===== config.mk =====
export PLATFORM = asap7
export DESIGN_NAME = ram_lsu_bridge_flat
export DESIGN_NICKNAME = d
export VERILOG_FILES = /design/src/rtl/ram_lsu_bridge_if.sv /design/src/rtl/ram_lsu_bridge.sv /design/src/flat_wrapper.sv
export SDC_FILE = /design/constraint.sdc
export NUM_CORES = 1
export LEC_CHECK = 0
export CORE_UTILIZATION = 55
export CORNER = BC
export CTS_CLUSTER_SIZE = 30
export DETAILED_ROUTE_END_ITERATION = 10
export DONT_BUFFER_PORTS = 1
export PLACE_DENSITY = 0.82
export SYNTH_ARGS = -nofsm -noshare
export SYNTH_HDL_FRONTEND = slang
export SYNTH_SLANG_ARGS = --single-unit

===== constraint.sdc =====
# times in ps, capacitances in fF
create_clock -name clk_i -period 230 [get_ports clk_i]
set_clock_uncertainty 15 [all_clocks]
set_input_delay 23 -clock clk_i [delete_from_list [all_inputs] [get_ports clk_i]]
set_output_delay 23 -clock clk_i [all_outputs]
set_load 0.5 [all_outputs]

===== src/rtl/ram_lsu_bridge_if.sv =====
`default_nettype none
// +------------------------------------------------------------------------+
// | ram_lsu_bridge_if: LSU request/response and RAM port bundle            |
// | Revision: 1.0                                                          |
// +------------------------------------------------------------------------+
interface ram_lsu_bridge_if #(
    parameter int ADDR_WIDTH = 8
);
    logic                  data_req_i;
    logic                  data_gnt_o;
    logic [31:0]           data_addr_i;
    logic                  data_we_i;
    logic [1:0]            data_type_i;
    logic                  data_sign_ext_i;
    logic [31:0]           data_wdata_i;
    logic                  data_rvalid_o;
    logic [31:0]           data_rdata_o;
    logic                  data_err_o;
    logic                  ram_en_o;
    logic [ADDR_WIDTH-1:0] ram_addr_o;
    logic                  ram_we_o;
    logic [3:0]            ram_be_o;
    logic [31:0]           ram_wdata_o;
    logic [31:0]           ram_rdata_i;

    // LSU and RAM model side
    modport master (
        output data_req_i, data_addr_i, data_we_i, data_type_i, data_sign_ext_i,
        output data_wdata_i, ram_rdata_i,
        input  data_gnt_o, data_rvalid_o, data_rdata_o, data_err_o,
        input  ram_en_o, ram_addr_o, ram_we_o, ram_be_o, ram_wdata_o
    );

    // Bridge side
    modport slave (
        input  data_req_i, data_addr_i, data_we_i, data_type_i, data_sign_ext_i,
        input  data_wdata_i, ram_rdata_i,
        output data_gnt_o, data_rvalid_o, data_rdata_o, data_err_o,
        output ram_en_o, ram_addr_o, ram_we_o, ram_be_o, ram_wdata_o
    );
endinterface
`default_nettype wire


===== src/rtl/ram_lsu_bridge.sv =====
`default_nettype none
// +------------------------------------------------------------------------+
// | ram_lsu_bridge: LSU req/gnt/rvalid to word RAM port with byte enables. |
// | RAM_BRIDGE_MISALIGN_EN splits word-crossing accesses in two.           |
// | Revision: 1.0                                                          |
// +------------------------------------------------------------------------+
module ram_lsu_bridge #(
    parameter int ADDR_WIDTH = 8
) (
    input  wire logic       clk_i,
    input  wire logic       rst_ni,
    ram_lsu_bridge_if.slave bus
);
    logic [1:0]            w_off;
    logic [2:0]            w_size;
    logic [3:0]            w_mask;
    logic [ADDR_WIDTH-1:0] w_word;
    logic                  w_cross;
    logic                  w_range_err;
    logic                  w_err;
    logic                  w_idle;
    logic                  w_gnt;
    logic                  w_acc;
    logic [3:0]            w_be;
    logic [31:0]           w_wdata;
    logic [31:0]           w_lo;
    logic [31:0]           w_sh;
    logic [31:0]           w_ext;

    logic                  r_rvalid;
    logic                  r_err;
    logic                  r_load;
    logic [1:0]            r_off;
    logic [1:0]            r_type;
    logic                  r_sign;

    assign w_off       = bus.data_addr_i[1:0];
    assign w_word      = bus.data_addr_i[ADDR_WIDTH+1:2];
    assign w_range_err = |bus.data_addr_i[31:ADDR_WIDTH+2];

    always_comb begin
        w_size = 3'd4;
        w_mask = 4'b1111;
        case (bus.data_type_i)
            2'b00:   begin w_size = 3'd1; w_mask = 4'b0001; end
            2'b01:   begin w_size = 3'd2; w_mask = 4'b0011; end
            default: ;
        endcase
    end

    assign w_cross = ({1'b0, w_off} + w_size) > 3'd4;

`ifdef RAM_BRIDGE_MISALIGN_EN
    typedef enum logic [0:0] {
        S_IDLE   = 1'b0,
        S_SECOND = 1'b1
    } state_t;

    state_t                r_state;
    logic [7:0]            w_be8;
    logic [63:0]           w_wd64;
    logic [ADDR_WIDTH-1:0] r_sec_addr;
    logic                  r_sec_we;
    logic [3:0]            r_sec_be;
    logic [31:0]           r_sec_wdata;
    logic                  r_cross;
    logic [31:0]           r_first;

    assign w_be8   = {4'b0000, w_mask} << w_off;
    assign w_wd64  = {32'd0, bus.data_wdata_i} << {w_off, 3'b000};
    assign w_be    = w_be8[3:0];
    assign w_wdata = w_wd64[31:0];
    assign w_idle  = (r_state == S_IDLE);
    // The last word has no successor: crossing out of it must not wrap to word 0.
    assign w_err   = (bus.data_type_i == 2'b11) | w_range_err | (w_cross & (&w_word));
    assign w_lo    = r_cross ? r_first : bus.ram_rdata_i;
`else
    assign w_be    = w_mask << w_off;
    assign w_wdata = bus.data_wdata_i << {w_off, 3'b000};
    assign w_idle  = 1'b1;
    assign w_err   = (bus.data_type_i == 2'b11) | w_range_err | w_cross;
    assign w_lo    = bus.ram_rdata_i;
`endif

    assign w_gnt          = rst_ni & bus.data_req_i & w_idle;
    assign w_acc          = w_gnt & ~w_err;
    assign bus.data_gnt_o = w_gnt;

    always_comb begin
        bus.ram_en_o    = 1'b0;
        bus.ram_addr_o  = '0;
        bus.ram_we_o    = 1'b0;
        bus.ram_be_o    = 4'b0000;
        bus.ram_wdata_o = 32'd0;
`ifdef RAM_BRIDGE_MISALIGN_EN
        if (rst_ni && (r_state == S_SECOND)) begin
            bus.ram_en_o    = 1'b1;
            bus.ram_addr_o  = r_sec_addr;
            bus.ram_we_o    = r_sec_we;
            bus.ram_be_o    = r_sec_be;
            bus.ram_wdata_o = r_sec_wdata;
        end else
`endif
        if (w_acc) begin
            bus.ram_en_o    = 1'b1;
            bus.ram_addr_o  = w_word;
            bus.ram_we_o    = bus.data_we_i;
            bus.ram_be_o    = w_be;
            bus.ram_wdata_o = w_wdata;
        end
    end

    always_ff @(posedge clk_i) begin
        if (!rst_ni) begin
            r_rvalid    <= 1'b0;
            r_err       <= 1'b0;
            r_load      <= 1'b0;
            r_off       <= 2'd0;
            r_type      <= 2'd0;
            r_sign      <= 1'b0;
`ifdef RAM_BRIDGE_MISALIGN_EN
            r_state     <= S_IDLE;
            r_cross     <= 1'b0;
            r_first     <= 32'd0;
            r_sec_addr  <= '0;
            r_sec_we    <= 1'b0;
            r_sec_be    <= 4'b0000;
            r_sec_wdata <= 32'd0;
`endif
        end else begin
            r_rvalid <= 1'b0;
`ifdef RAM_BRIDGE_MISALIGN_EN
            if (r_state == S_SECOND) begin
                r_first  <= bus.ram_rdata_i;
                r_rvalid <= 1'b1;
                r_state  <= S_IDLE;
            end else
`endif
            if (w_gnt) begin
                r_off  <= w_off;
                r_type <= bus.data_type_i;
                r_sign <= bus.data_sign_ext_i;
                r_err  <= w_err;
                r_load <= ~bus.data_we_i & ~w_err;
`ifdef RAM_BRIDGE_MISALIGN_EN
                r_cross <= w_cross & ~w_err;
                if (w_cross && !w_err) begin
                    r_state     <= S_SECOND;
                    r_sec_addr  <= w_word + ADDR_WIDTH'(1);
                    r_sec_we    <= bus.data_we_i;
                    r_sec_be    <= w_be8[7:4];
                    r_sec_wdata <= w_wd64[63:32];
                end else begin
                    r_rvalid <= 1'b1;
                end
`else
                r_rvalid <= 1'b1;
`endif
            end
        end
    end

    // Load data is aligned from {second word, first word}; RAM data arrives with rvalid.
    always_comb begin
        w_sh = w_lo;
        case (r_off)
            2'd1:    w_sh = {bus.ram_rdata_i[7:0],  w_lo[31:8]};
            2'd2:    w_sh = {bus.ram_rdata_i[15:0], w_lo[31:16]};
            2'd3:    w_sh = {bus.ram_rdata_i[23:0], w_lo[31:24]};
            default: ;
        endcase
        w_ext = w_sh;
        case (r_type)
            2'b00:   w_ext = {{24{r_sign & w_sh[7]}},  w_sh[7:0]};
            2'b01:   w_ext = {{16{r_sign & w_sh[15]}}, w_sh[15:0]};
            default: ;
        endcase
    end

    assign bus.data_rvalid_o = r_rvalid;
    assign bus.data_err_o    = r_rvalid & r_err;
    assign bus.data_rdata_o  = (r_rvalid & r_load) ? w_ext : 32'd0;

endmodule
`default_nettype wire


===== src/flat_wrapper.sv =====
// flat-port wrapper written by rule: the top's interface ports become plain ports
module ram_lsu_bridge_flat 
#(
    parameter int ADDR_WIDTH = 8
)
  (clk_i, rst_ni, bus_data_req_i, bus_data_addr_i, bus_data_we_i, bus_data_type_i, bus_data_sign_ext_i, bus_data_wdata_i, bus_ram_rdata_i, bus_data_gnt_o, bus_data_rvalid_o, bus_data_rdata_o, bus_data_err_o, bus_ram_en_o, bus_ram_addr_o, bus_ram_we_o, bus_ram_be_o, bus_ram_wdata_o);
  ram_lsu_bridge_if #(.ADDR_WIDTH(ADDR_WIDTH)) bus_i ();
  input  wire logic clk_i;
  input  wire logic rst_ni;
  input wire logic [$bits(bus_i.data_req_i)-1:0] bus_data_req_i;
  input wire logic [$bits(bus_i.data_addr_i)-1:0] bus_data_addr_i;
  input wire logic [$bits(bus_i.data_we_i)-1:0] bus_data_we_i;
  input wire logic [$bits(bus_i.data_type_i)-1:0] bus_data_type_i;
  input wire logic [$bits(bus_i.data_sign_ext_i)-1:0] bus_data_sign_ext_i;
  input wire logic [$bits(bus_i.data_wdata_i)-1:0] bus_data_wdata_i;
  input wire logic [$bits(bus_i.ram_rdata_i)-1:0] bus_ram_rdata_i;
  output wire logic [$bits(bus_i.data_gnt_o)-1:0] bus_data_gnt_o;
  output wire logic [$bits(bus_i.data_rvalid_o)-1:0] bus_data_rvalid_o;
  output wire logic [$bits(bus_i.data_rdata_o)-1:0] bus_data_rdata_o;
  output wire logic [$bits(bus_i.data_err_o)-1:0] bus_data_err_o;
  output wire logic [$bits(bus_i.ram_en_o)-1:0] bus_ram_en_o;
  output wire logic [$bits(bus_i.ram_addr_o)-1:0] bus_ram_addr_o;
  output wire logic [$bits(bus_i.ram_we_o)-1:0] bus_ram_we_o;
  output wire logic [$bits(bus_i.ram_be_o)-1:0] bus_ram_be_o;
  output wire logic [$bits(bus_i.ram_wdata_o)-1:0] bus_ram_wdata_o;
  assign bus_i.data_req_i = bus_data_req_i;
  assign bus_i.data_addr_i = bus_data_addr_i;
  assign bus_i.data_we_i = bus_data_we_i;
  assign bus_i.data_type_i = bus_data_type_i;
  assign bus_i.data_sign_ext_i = bus_data_sign_ext_i;
  assign bus_i.data_wdata_i = bus_data_wdata_i;
  assign bus_i.ram_rdata_i = bus_ram_rdata_i;
  assign bus_data_gnt_o = bus_i.data_gnt_o;
  assign bus_data_rvalid_o = bus_i.data_rvalid_o;
  assign bus_data_rdata_o = bus_i.data_rdata_o;
  assign bus_data_err_o = bus_i.data_err_o;
  assign bus_ram_en_o = bus_i.ram_en_o;
  assign bus_ram_addr_o = bus_i.ram_addr_o;
  assign bus_ram_we_o = bus_i.ram_we_o;
  assign bus_ram_be_o = bus_i.ram_be_o;
  assign bus_ram_wdata_o = bus_i.ram_wdata_o;
  ram_lsu_bridge #(.ADDR_WIDTH(ADDR_WIDTH)) u_core (.clk_i(clk_i), .rst_ni(rst_ni), .bus(bus_i));
endmodule

### Word level (Yosys, flattened, before mapping)

Index checks and enable logic that the tools add are counted.
W data, S select, Z words.

| word-level totals | value |
|---|---|
| flip-flop bits (word level) | 8 |
| input bits | 103 |
| output and inout bits | 81 |
| word-level logic and storage cells | 41 |

| operators by class | value |
|---|---|
| add/sub/neg operators | 1 |
| order comparisons | 1 |
| equal/unequal tests | 6 |
| shift-type cells | 2 |
| multiplexer cells | 11 |
| bitwise operators | 11 |
| reduce and logical (&&, ||, !) cells | 3 |

Operator list:

| operator | number |
|---|---|
| $pmux W32 S3 | 1 |
| $mux W32 | 2 |
| $pmux W32 S2 | 1 |
| $shl A32 B5 Y32 | 1 |
| $reduce_or A22 Y1 | 1 |
| $mux W8 | 1 |
| $pmux W4 S2 | 1 |
| $and A1 B1 Y1 | 7 |
| $eq A2 B1 Y1 const B | 3 |
| $eq A2 B2 Y1 const B | 3 |
| $pmux W3 S2 | 1 |
| $logic_not A2 Y1 | 2 |
| $mux W4 | 1 |
| $shl A4 B2 Y4 | 1 |
| $add A2 B3 Y3 | 1 |
| $gt A3 B3 Y1 const B | 1 |
| $mux W1 | 3 |
| $not A1 Y1 | 2 |
| $or A1 B1 Y1 | 2 |

### Depth between registers and ports, before layout

Gate-level depths: netlist of the first run.

| logic depth | value |
|---|---|
| depth after elaboration | 8 |
| depth in mapped cells | 7 |
| gate-level depth less buffers | 4 |

### Least setup slack after synthesis of the first run

OpenSTA, ideal clock, no wires.

| timing path | value |
|---|---|
| kind | register to output |
| start | register u_core.r_off[1] |
| end | output bus_data_rdata_o[21] |
| arrival time | 165.9 ps |
| required time | 192.0 ps |
| slack | 26.1 ps |
| stages on the path, launching flop included | 8 |
| buffers on the path | 4 |
| path through | DFFHQNx1 > BUFx3 > BUFx3 > OAI21x1 > AO32x1 > BUFx2 > BUFx3 > OA31x2 |

| between the ends | value |
|---|---|
| word-level cells in the longest chain between the ends | 5 |
| elaborated cells between the ends (all ways) | 8 |
| those cells by class | 3 x eq/ne; 3 x mux; 2 x bitwise |

RTL lines:

| what | RTL line | source |
|---|---|---|
| start: declaration | ram_lsu_bridge.sv:33 | `logic [1:0] r_off;` |
| start signal: assignment | ram_lsu_bridge.sv:140 | `r_off <= w_off;` |
| $eq A2 B2 Y1 / $eq A2 B1 Y1 (equally long branches) | ram_lsu_bridge.sv:166 | `case (r_off)` |
| $pmux W32 S3 * | ram_lsu_bridge.sv:166 |  |
| $and A1 B1 Y1, on equally long branches | ram_lsu_bridge.sv:175, ram_lsu_bridge.sv:174 |  |
| $pmux W32 S2 * | ram_lsu_bridge.sv:173 | `case (r_type)` |
| $mux W32 * | ram_lsu_bridge.sv:182 | `assign bus.data_rdata_o = (r_rvalid & r_load) ? w_ext : 32'd0;` |
| end: declaration | flat_wrapper.sv:19 | `output wire logic [$bits(bus_i.data_rdata_o)-1:0] bus_data_rdata_o;` |

Every way passes the cells marked *; elsewhere a longest branch is shown, timed or not.

### Worst setup path in the final report of the first run

| timing path | value |
|---|---|
| start | register u_core.r_off[1] |
| end | output bus_data_rdata_o[9] |

| between the ends | value |
|---|---|
| word-level cells in the longest chain between the ends | 5 |
| elaborated cells between the ends (all ways) | 7 |
| those cells by class | 3 x eq/ne; 3 x mux; 1 x bitwise |

RTL lines:

| what | RTL line | source |
|---|---|---|
| $eq A2 B2 Y1 / $eq A2 B1 Y1 (equally long branches) | ram_lsu_bridge.sv:166 |  |
| $pmux W32 S3 * | ram_lsu_bridge.sv:166 |  |
| $and A1 B1 Y1 | ram_lsu_bridge.sv:174 | `2'b00: w_ext = {{24{r_sign & w_sh[7]}}, w_sh[7:0]};` |
| $pmux W32 S2 * | ram_lsu_bridge.sv:173 |  |
| $mux W32 * | ram_lsu_bridge.sv:182 |  |

Marked as above.

==> results.ini, run 1 <==
[routing]
vias=3656
drt_first_pass_iters=4
route.m3.wl_um=456
wl_m2_um=283
drt-total-wl_mm=1.06
vias_per_cell=8.27
ant_nets=0
dr_wl_m4_um=208
drc_errors=0
drt_iter0_drc=84
wl_per_cell_um=2.40

[critical_path]
crit_type=register to output pin
crit_required_ps=192
cp-startpoint=u_core.r_off[1]
arrival_ps=195
ff2ff_path_depth=4
r2r_slack_ps=78
cp_max_fo=8
start_kind=register
r2r-start=u_core.r_off[1]
endpoint=bus_data_rdata_o[9]
worst_setup_path_end_kind=output pin
rr_endpoint=u_core.r_off[1]

[clock_network]
cts-root-buf=BUFx2
clock_latency_ps=27
cts.reportedPaths.clkPinSlew_ps=11
clock_path_buffers=2
cts_sinks=8
cts_tree=built
cts.htree.levels=1
cts_made_buffers=3

[global_route]
grt_max_degree=48
grt-ovfl-total=0
grt_usage_pct=10.6
grt_pass1_vias=3554
grt_pass1_wl_mm=1.61

[layout]
fin_area_sq_um=43.8
fill_cells=377
drive_above_1_share_pct=49.7
regArea_sq_um=2.36
multiInputGateArea_sq_um=35.3
antenna_cells=0
nets=483
syn_to_final_growth_pct=3.37

[status]
violations=setup timing
status=finished, violations left

[sta]
final-max-slew-violation-count=0
rsz0062_at_grt=true
tightest_slew_ps=80.1
min_period_over_period_pct=101
timing.final.ws_setup_ps=-2.57
relSlewSlack_pct=75.0
setup-tns-final_ps=-21.4
max_freq_mhz=4300
finalCriticalPeriod_ps=233
hold_viol=0
setup_viol=18

[die]
fp.coreArea_sq_um=75.6
die_h_um=10.8
die_x_um=10.8
initial_core_util_pct=56.1
dieArea_sq_um=116
num_rows=32
ioPinCount=184

[synthesis]
netlist_area_sq_um=42.4
synth_seq_cells=8
syn-num-nets=493
synthFlopType=DFFHQNx1
syn_area_per_cell_sq_um=0.109
synth_cell_types=31
syn_inst=390
yosysWarnings=1
yosys.area.top_type_share_pct=12.8
synth_commonest_cells=62 x AND2x2, 40 x OA211x2, 32 x NAND2x1
yosysSeqAreaShare_pct=5.50
synth.most_common_cell=AND2x2
synth_area_leaders=AND2x2 13%, OA211x2 11%, AOI211x1 9.9%
yosys.area.top_type=AND2x2
async_flop_share_pct=0

[run]
drv_cap=0

[placed_design]
dp_hpwl_um=851
io_buffer_count=0
dpl-instance-area_sq_um=42.1
place_ws_ps=17.6
gp_congestion=0.594

[worst_hold_path]
min_path_type=primary input to register

[pwr]
ir_drop_v=0.00179
leakage_uw=0.0277
p_per_area_nw_per_um2=6210

-- logic make-up (layout without fill, tap and decap cells) --
logic type / count (synthesis) / in the layout / share of synthesized area, %
flip-flops: 8 / 8 / 5.50
buffers and inverters: 72 / 60 / 11.8
AO/OA/AOI/OAI: 162 / 162 / 50.3
AND/OR/NAND/NOR: 148 / 148 / 32.5
-- state kept, by name (all words and copies together), names as in the netlist --
signal	flops
u_core.bus.data_rvalid_o	1
u_core.r_load	1
u_core.r_type	2
u_core.r_sign	1
u_core.r_err	1
u_core.r_off	2
-- area by class of cell --
| type | instances | area share (%) |
|---|---|---|
| inverters | 29 | 2.96 |
| clock buffers | 3 | 0.499 |
| flip-flops and latches | 8 | 5.39 |
| multi-input cells | 310 | 80.4 |
| well taps | 64 | 4.26 |
| repair buffers | 28 | 6.45 |
-- power breakdown --
group	leakage [uW]	internal (uW)	total, uW	switching (uW)
registers	0.00136	55.8	60.5	4.73
clock network	0.000130	17.4	34.3	16.8
logic	0.0262	86.8	178	90.8
total	0.0277	160	272	112
-- worst max-delay path, cell delays in order (launching register included) --
cell      delay [ps]
DFFHQNx1          44
BUFx10            22
NAND2x2            8
OA211x2           27
OR5x1             36
BUFx6f            18
AOI21x1            9
-- cell usage in the layout (no fill, tap or decap) --
| cell type | instances |
|---|---|
| BUFx2 | 11 |
| NOR2x1 | 17 |
| AO32x2 | 1 |
| OA31x2 | 16 |
| AND5x1 | 1 |
| OR4x2 | 4 |
| BUFx10 | 2 |
| DFFHQNx1 | 6 |
| BUFx6f | 4 |
| AO32x1 | 1 |
| OA211x2 | 40 |
| OA21x2 | 20 |
| AND3x1 | 17 |
| OR2x2 | 1 |
| NOR3x1 | 1 |
| AO21x1 | 19 |
| INVx2 | 2 |
| NAND2x1 | 30 |
| AND2x4 | 6 |
| AOI21x1 | 31 |
| BUFx3 | 12 |
| AOI211x1 | 24 |
| AND4x1 | 3 |
| OAI21x1 | 2 |
| AND4x2 | 1 |
| AO221x1 | 8 |
| DFFHQNx2 | 2 |
| AND2x2 | 61 |
| AND5x2 | 1 |
| INVx1 | 27 |
| BUFx4 | 2 |
| OR3x1 | 2 |
| NAND2x2 | 2 |
| OR5x1 | 1 |
-- per-stage QoR --
step / util (%) / instances / hold WS, ps / power [uW]
5_1_grt: 58.0 / 442 / 0.334 / 282
2_1_floorplan: - / 390 / 7.95 / 230
4_1_cts: 57.5 / 441 / 0.470 / 270
3_5_place_dp: 55.7 / 426 / 9.34 / 228
6_report: 58.0 / 442 / 0.701 / 272
3_3_place_gp: 55.7 / 426 / 8.84 / 225
-- layer usage --
metal	vias to the layer above	global-route usage, %	part of all wire, %
M1	1381	-	-
M2	1824	18.8	27
M3	344	20.3	43
M4	107	8.13	20
M5	0	4.89	11
M6	0	0	0
M7	-	0	0
-- timing repair --
action | in CTS | in global routing
hold buffers | 8 | 0
setup endpoints to repair | 24 | 24
setup buffers | 2 | 0
hold endpoints to repair | 8 | 0
pin swaps | 2 | 5
resized for setup | 5 | 7
gates cloned | 2 | 1
-- worst min path at each step --
stage / start / endpoint / slack [ps] / depth (start not counted)
final: rst_ni / u_core.r_err / 0.7 / 3
after global routing: bus_data_sign_ext_i / u_core.r_sign / 0.3 / 2
after CTS: rst_ni / u_core.r_err / 0.5 / 3
after detailed placement: rst_ni / u_core.r_load / 9 / 1
after global placement: rst_ni / u_core.r_err / 9 / 2
after floorplan: rst_ni / u_core.r_err / 8 / 2
Note: power is estimated with default switching activity, not from simulation.
==> run 2, diff against run 1 <==
==> constraint.sdc (replaced) <==
# times in ps, capacitances in fF
create_clock -name clk_i -period 295 [get_ports clk_i]
set_clock_uncertainty 15 [all_clocks]
set_input_delay 29.5 -clock clk_i [delete_from_list [all_inputs] [get_ports clk_i]]
set_output_delay 29.5 -clock clk_i [all_outputs]
set_load 0.5 [all_outputs]
==> results.ini, run 2 (same netlist as run 1, synthesis figures left out) <==
[critical_path]
r2r-start=u_core.r_off[1]  ; unchanged
cp_max_fo=11  ; was 8
arrival_ps=230  ; was 195 ps
endpoint=bus_data_rdata_o[18]  ; was bus_data_rdata_o[9]
crit_type=register to output pin  ; unchanged
worst_setup_path_end_kind=output pin  ; unchanged
crit_required_ps=251  ; was 192 ps
cp-startpoint=u_core.r_off[1]  ; unchanged
r2r_slack_ps=134  ; was 78 ps
rr_endpoint=u_core.r_off[1]  ; unchanged
start_kind=register  ; unchanged
ff2ff_path_depth=3  ; was 4

[die]
die_x_um=10.8  ; unchanged
num_rows=32  ; unchanged
die_h_um=10.8  ; unchanged
fp.coreArea_sq_um=75.6  ; unchanged
initial_core_util_pct=56.1  ; unchanged
dieArea_sq_um=116  ; unchanged
ioPinCount=184  ; unchanged

[routing]
drt_first_pass_iters=4  ; unchanged
wl_per_cell_um=2.38  ; was 2.40 um
vias=3568  ; was 3,656
drt_iter0_drc=92  ; was 84
vias_per_cell=8.22  ; was 8.27
drc_errors=0  ; unchanged
drt-total-wl_mm=1.03  ; was 1.06 mm
ant_nets=0  ; unchanged

[clock_network]
cts_made_buffers=3  ; unchanged
cts-root-buf=BUFx2  ; unchanged
cts_setup_buffers=0  ; was 2
cts_tree=built  ; unchanged
cts.htree.levels=1  ; unchanged
cts_resized=0  ; was 5
clock_latency_ps=27  ; about the same
clock_path_buffers=2  ; unchanged
cts.reportedPaths.clkPinSlew_ps=11  ; about the same
cts_sinks=8  ; unchanged

[sta]
relSlewSlack_pct=75.7  ; was 75.0%
max_freq_mhz=3640
rsz0062_at_grt=false  ; was true
setup-tns-final_ps=0  ; was -21.4 ps
tightest_slew_ps=77.7  ; was 80.1 ps
min_period_over_period_pct=93.1
setup_viol=0  ; was 18
hold_viol=0  ; unchanged
final-max-slew-violation-count=0  ; unchanged
finalCriticalPeriod_ps=275

[layout]
final_cell_mix=62 x AND2x2, 40 x OA211x2, 32 x NAND2x1  ; was 61 x AND2x2, 40 x OA211x2, 31 x AOI21x1
top_regs=u_core.r_off: 2 flops, u_core.r_type: 2 flops  ; unchanged
fin_area_sq_um=42.5  ; was 43.8 sq um
layout_commonest_cell=AND2x2  ; unchanged
fill_cells=409  ; was 377
drive_above_1_share_pct=47.3  ; was 49.7%
nets=475  ; was 483
utilization_pct=56.3  ; was 58.0%
regArea_sq_um=2.33  ; was 2.36 sq um
multiInputGateArea_sq_um=35.1  ; was 35.3 sq um
instances_no_fill=434  ; was 442
syn_to_final_growth_pct=0.241  ; was 3.37%
antenna_cells=0  ; unchanged

[global_route]
grt_usage_pct=10.3  ; was 10.6%
grt-ovfl-total=0  ; unchanged
grt_max_degree=48  ; unchanged
grt_pass1_vias=3555  ; was 3,554
grt_pass1_wl_mm=1.57  ; was 1.61 mm

[run]
drv_cap=0  ; unchanged

[placed_design]
dpl-instance-area_sq_um=41.9  ; was 42.1 sq um
gp_congestion=0.604  ; was 0.594
dp.cells=425  ; was 426
io_buffer_count=0  ; unchanged
dp_hpwl_um=850  ; was 851 um

[worst_hold_path]
hold_depth=2  ; was 3
min_path_type=primary input to register  ; unchanged

[pwr]
total_power_uw=206  ; was 272 uW
leakage_uw=0.0258  ; was 0.0277 uW
p_per_area_nw_per_um2=4840  ; was 6210 nW/um^2
ir_drop_v=0.000887  ; was 0.00179 V

[status]
status=finished clean  ; was finished, violations left

run 2: timing repair:
action | 4_1_cts | 5_1_grt
endpoints found under the setup margin | 0 | 0
hold buffers | 6 | 0
hold endpoints to repair | 8 | 0
run 2: report_power, final:
group | leakage (uW) | switching [uW] | total [uW] | internal [uW]
clock | 0.000130 | 13.7 | 27.3 | 13.6
combinational | 0.0244 | 68.5 | 131 | 62.5
sequential | 0.00128 | 4.05 | 47.3 | 43.2
total | 0.0258 | 86.2 | 206 | 119
run 2: how the worst min path moves through the flow:
stage | from | endpoint | slack, ps
floorplan | rst_ni | u_core.r_err | 14
global placement | rst_ni | u_core.r_err | 15
detailed placement | rst_ni | u_core.r_err | 15
CTS | bus_data_req_i | u_core.bus.data_rvalid_o | 2
global route | bus_data_req_i | u_core.bus.data_rvalid_o | 0.9
finish | bus_data_req_i | u_core.bus.data_rvalid_o | 2
run 2: area by class of cell:
type                       count  share of cell area (%)
multi-input combinational    310                    82.5
clock buffer                   3                   0.514
tap                           64                    4.39
timing repair buffer          20                    4.05
inverter                      29                    3.05
sequential                     8                    5.49
run 2: per-layer routing:
metal | track usage [%] | vias up | wire (um)
M1 | - | 1365 | -
M2 | 18.1 | 1730 | 268
M3 | 20.2 | 354 | 447
M4 | 7.17 | 119 | 201
M5 | 5.22 | 0 | 114
M6 | 0 | 0 | 0
M7 | 0 | - | 0
run 2: critical path, cell delays in order, from the launching register on:
cell	delay, ps
DFFHQNx1	64
AND2x2	31
AO21x1	17
AO32x1	44
BUFx6f	26
OA31x2	17
run 2: stage by stage:
step	hold WS [ps]	worst slack (ps)
finish	1.56	20.2
global route	0.918	14.8
CTS	1.99	22.0
detailed placement	15.4	52.6
global placement	15.4	55.4
floorplan	14.5	84.6
==> run 3, diff against run 2 <==
--- a/config.mk
+++ b/config.mk
@@ -11,6 +11,7 @@
 export DETAILED_ROUTE_END_ITERATION = 10
 export DONT_BUFFER_PORTS = 1
 export PLACE_DENSITY = 0.82
+export RECOVER_POWER = 100
 export SYNTH_ARGS = -nofsm -noshare
 export SYNTH_HDL_FRONTEND = slang
 export SYNTH_SLANG_ARGS = --single-unit
==> results.ini, run 3 (same netlist as run 1, synthesis figures left out) <==
[layout]
utilization_pct=55.8  ; was 56.3%
layout_commonest_cell=AND2x2  ; unchanged
nets=475  ; unchanged
top_regs=u_core.r_off: 2 flops, u_core.r_type: 2 flops  ; unchanged
final_cell_mix=63 x AND2x2, 40 x OA211x2, 32 x NAND2x1  ; was 62 x AND2x2, 40 x OA211x2, 32 x NAND2x1
regArea_sq_um=2.33  ; unchanged
multiInputGateArea_sq_um=34.8  ; was 35.1 sq um
antenna_cells=0  ; unchanged
drive_above_1_share_pct=47.0  ; was 47.3%
syn_to_final_growth_pct=-0.515  ; was 0.241%
fill_cells=415  ; was 409

[routing]
drt_iter0_drc=97  ; was 92
dr_wl_m4_um=200  ; was 201 um
drt-total-wl_mm=1.03  ; about the same
wl_per_cell_um=2.38  ; about the same
vias=3594  ; was 3,568
wl_m2_um=270  ; was 268 um
drt_first_pass_iters=4  ; unchanged
ant_nets=0  ; unchanged
route.m3.wl_um=447  ; unchanged
drc_errors=0  ; unchanged
vias_per_cell=8.28  ; was 8.22

[global_route]
grt_max_degree=48  ; unchanged
grt_pass1_wl_mm=1.57  ; unchanged
grt_pass1_vias=3555  ; unchanged
grt-ovfl-total=0  ; unchanged
grt_usage_pct=10.3  ; unchanged

[placed_design]
gp_congestion=0.604  ; unchanged
dp_hpwl_um=850  ; unchanged
io_buffer_count=0  ; unchanged

[clock_network]
cts_sinks=8  ; unchanged
cts_tree=built  ; unchanged
cts.reportedPaths.clkPinSlew_ps=11  ; about the same
clock_path_buffers=2  ; unchanged
cts_resized=0  ; unchanged
cts_made_buffers=3  ; unchanged
cts-root-buf=BUFx2  ; unchanged
clock_latency_ps=27  ; about the same
cts.htree.levels=1  ; unchanged

[sta]
setup_viol=0  ; unchanged
min_period_over_period_pct=93.3  ; was 93.1%
rsz0062_at_grt=false  ; unchanged
relSlewSlack_pct=69.4  ; was 75.7%
hold_viol=0  ; unchanged
tightest_slew_ps=97.8  ; was 77.7 ps
final-max-slew-violation-count=0  ; unchanged
setup-tns-final_ps=0  ; unchanged
max_freq_mhz=3630  ; was 3640 MHz
finalCriticalPeriod_ps=275  ; about the same

[worst_hold_path]
min_path_type=primary input to register  ; unchanged
hold_depth=2  ; unchanged
hp-start=bus_data_req_i  ; unchanged
hold_end=u_core.bus.data_rvalid_o  ; unchanged

[die]
die_h_um=10.8  ; unchanged
ioPinCount=184  ; unchanged
fp.coreArea_sq_um=75.6  ; unchanged
initial_core_util_pct=56.1  ; unchanged
die_x_um=10.8  ; unchanged
num_rows=32  ; unchanged
dieArea_sq_um=116  ; unchanged

[critical_path]
max_stage_delay_ps=63  ; was 64 ps
worst_setup_path_end_kind=output pin  ; unchanged
r2r-start=u_core.r_off[1]  ; unchanged
crit_slowest_cell=OR5x1  ; was DFFHQNx1
crit_required_ps=251  ; about the same
cpLargestDelayFamily=simple AND/OR/NAND/NOR gates  ; was compound AO/OA/AOI/OAI gates
cp-startpoint=u_core.r_off[0]  ; was u_core.r_off[1]
crit_chain=BUFx3, OA211x2, OR5x1, AOI21x1  ; was AND2x2, AO21x1, AO32x1, BUFx6f, OA31x2
cp_max_fo=35  ; was 11
crit_type=register to output pin  ; unchanged
cp_num_buf_inv=1  ; unchanged
rr_endpoint=u_core.r_off[1]  ; unchanged
ff2ff_path_depth=3  ; unchanged
start_kind=register  ; unchanged
r2r_slack_ps=122  ; was 134 ps
arrival_ps=231  ; was 230 ps

[pwr]
combPwrFrac_pct=63.6  ; was 63.7%
leakage_uw=0.0255  ; was 0.0258 uW
p_sw_share_pct=42.1  ; was 41.9%
ir_drop_v=0.000884  ; was 0.000887 V
clock_power_share_pct=13.3  ; about the same
switching_power_uw=86.1  ; was 86.2 uW
p_int_uw=119  ; about the same
p_per_area_nw_per_um2=4850  ; was 4840 nW/um^2
power_frac_seq_pct=23.1  ; was 23.0%

[status]
status=finished clean  ; unchanged

[run]
drv_cap=0  ; unchanged

==> run 3: cell count changes in the layout (fill, tap and decap cells not counted) <==
cell / before / now
AND2x2: 62 / 63
AND2x4: 5 / 4
AND5x1: 1 / 2
AND5x2: 1 / 0
BUFx2: 9 / 15
BUFx3: 13 / 7
==> run 3: timing repair <==
item,in CTS,in global routing
hold buffers,6,0
hold endpoints to repair,8,0
setup buffers,0,0
==> run 3: worst reg2reg max path: cells and delay by family (launching register included) <==
family / cells / stage delay (ps)
AO/OA/AOI/OAI: 1 / 32
buffers and inverters: 2 / 56
flip-flops: 1 / 63
==> run 3: how the worst max path moves through the flow <==
stage,to,depth (start not counted),slack (ps)
floorplan,bus_data_rdata_o[21],7,85
global placement,bus_data_rdata_o[31],5,55
detailed placement,bus_data_rdata_o[19],5,53
CTS,bus_data_rdata_o[19],5,22
global route,bus_data_rdata_o[9],4,15
finish,bus_data_rdata_o[9],4,20
==> run 3: layout make-up <==
type	count	area share, %
clock buffers	3	0.518
inverters	29	3.08
multi-input cells	310	82.6
flip-flops and latches	8	5.53
well taps	64	4.42
repair buffers	20	3.87
==> run 3: routing by layer <==
metal | GRT usage (%) | part of all wire, % | vias to the layer above
M7 | 0 | 0 | -
M6 | 0 | 0 | 0
M5 | 5.22 | 11 | 0
M4 | 7.17 | 19 | 117
M3 | 20.2 | 43 | 351
M2 | 18.1 | 26 | 1761
M1 | - | - | 1365
==> run 3: power groups by stage <==
stage | clock network [uW] | logic [uW] | registers [uW]
floorplan | 0 | 133 | 45.9
global placement | 0 | 126 | 48.3
detailed placement | 0 | 128 | 48.3
CTS | 27.2 | 131 | 47.3
global route | 28.9 | 136 | 47.5
finish | 27.3 | 130 | 47.3
==> run 3: through the flow <==
stage          instances  worst slack (ps)  hold slack, ps  total power, uW  instance area, sq um
2_1_floorplan        390              84.6            14.5              179                  42.4
3_3_place_gp         425              55.4            15.4              174                  41.9
3_5_place_dp         425              52.6            15.4              177                  41.9
4_1_cts              434              22.0            1.99              205                  42.5
5_1_grt              434              14.8           0.838              212                  42.2
6_report             434              19.8            1.51              205                  42.2
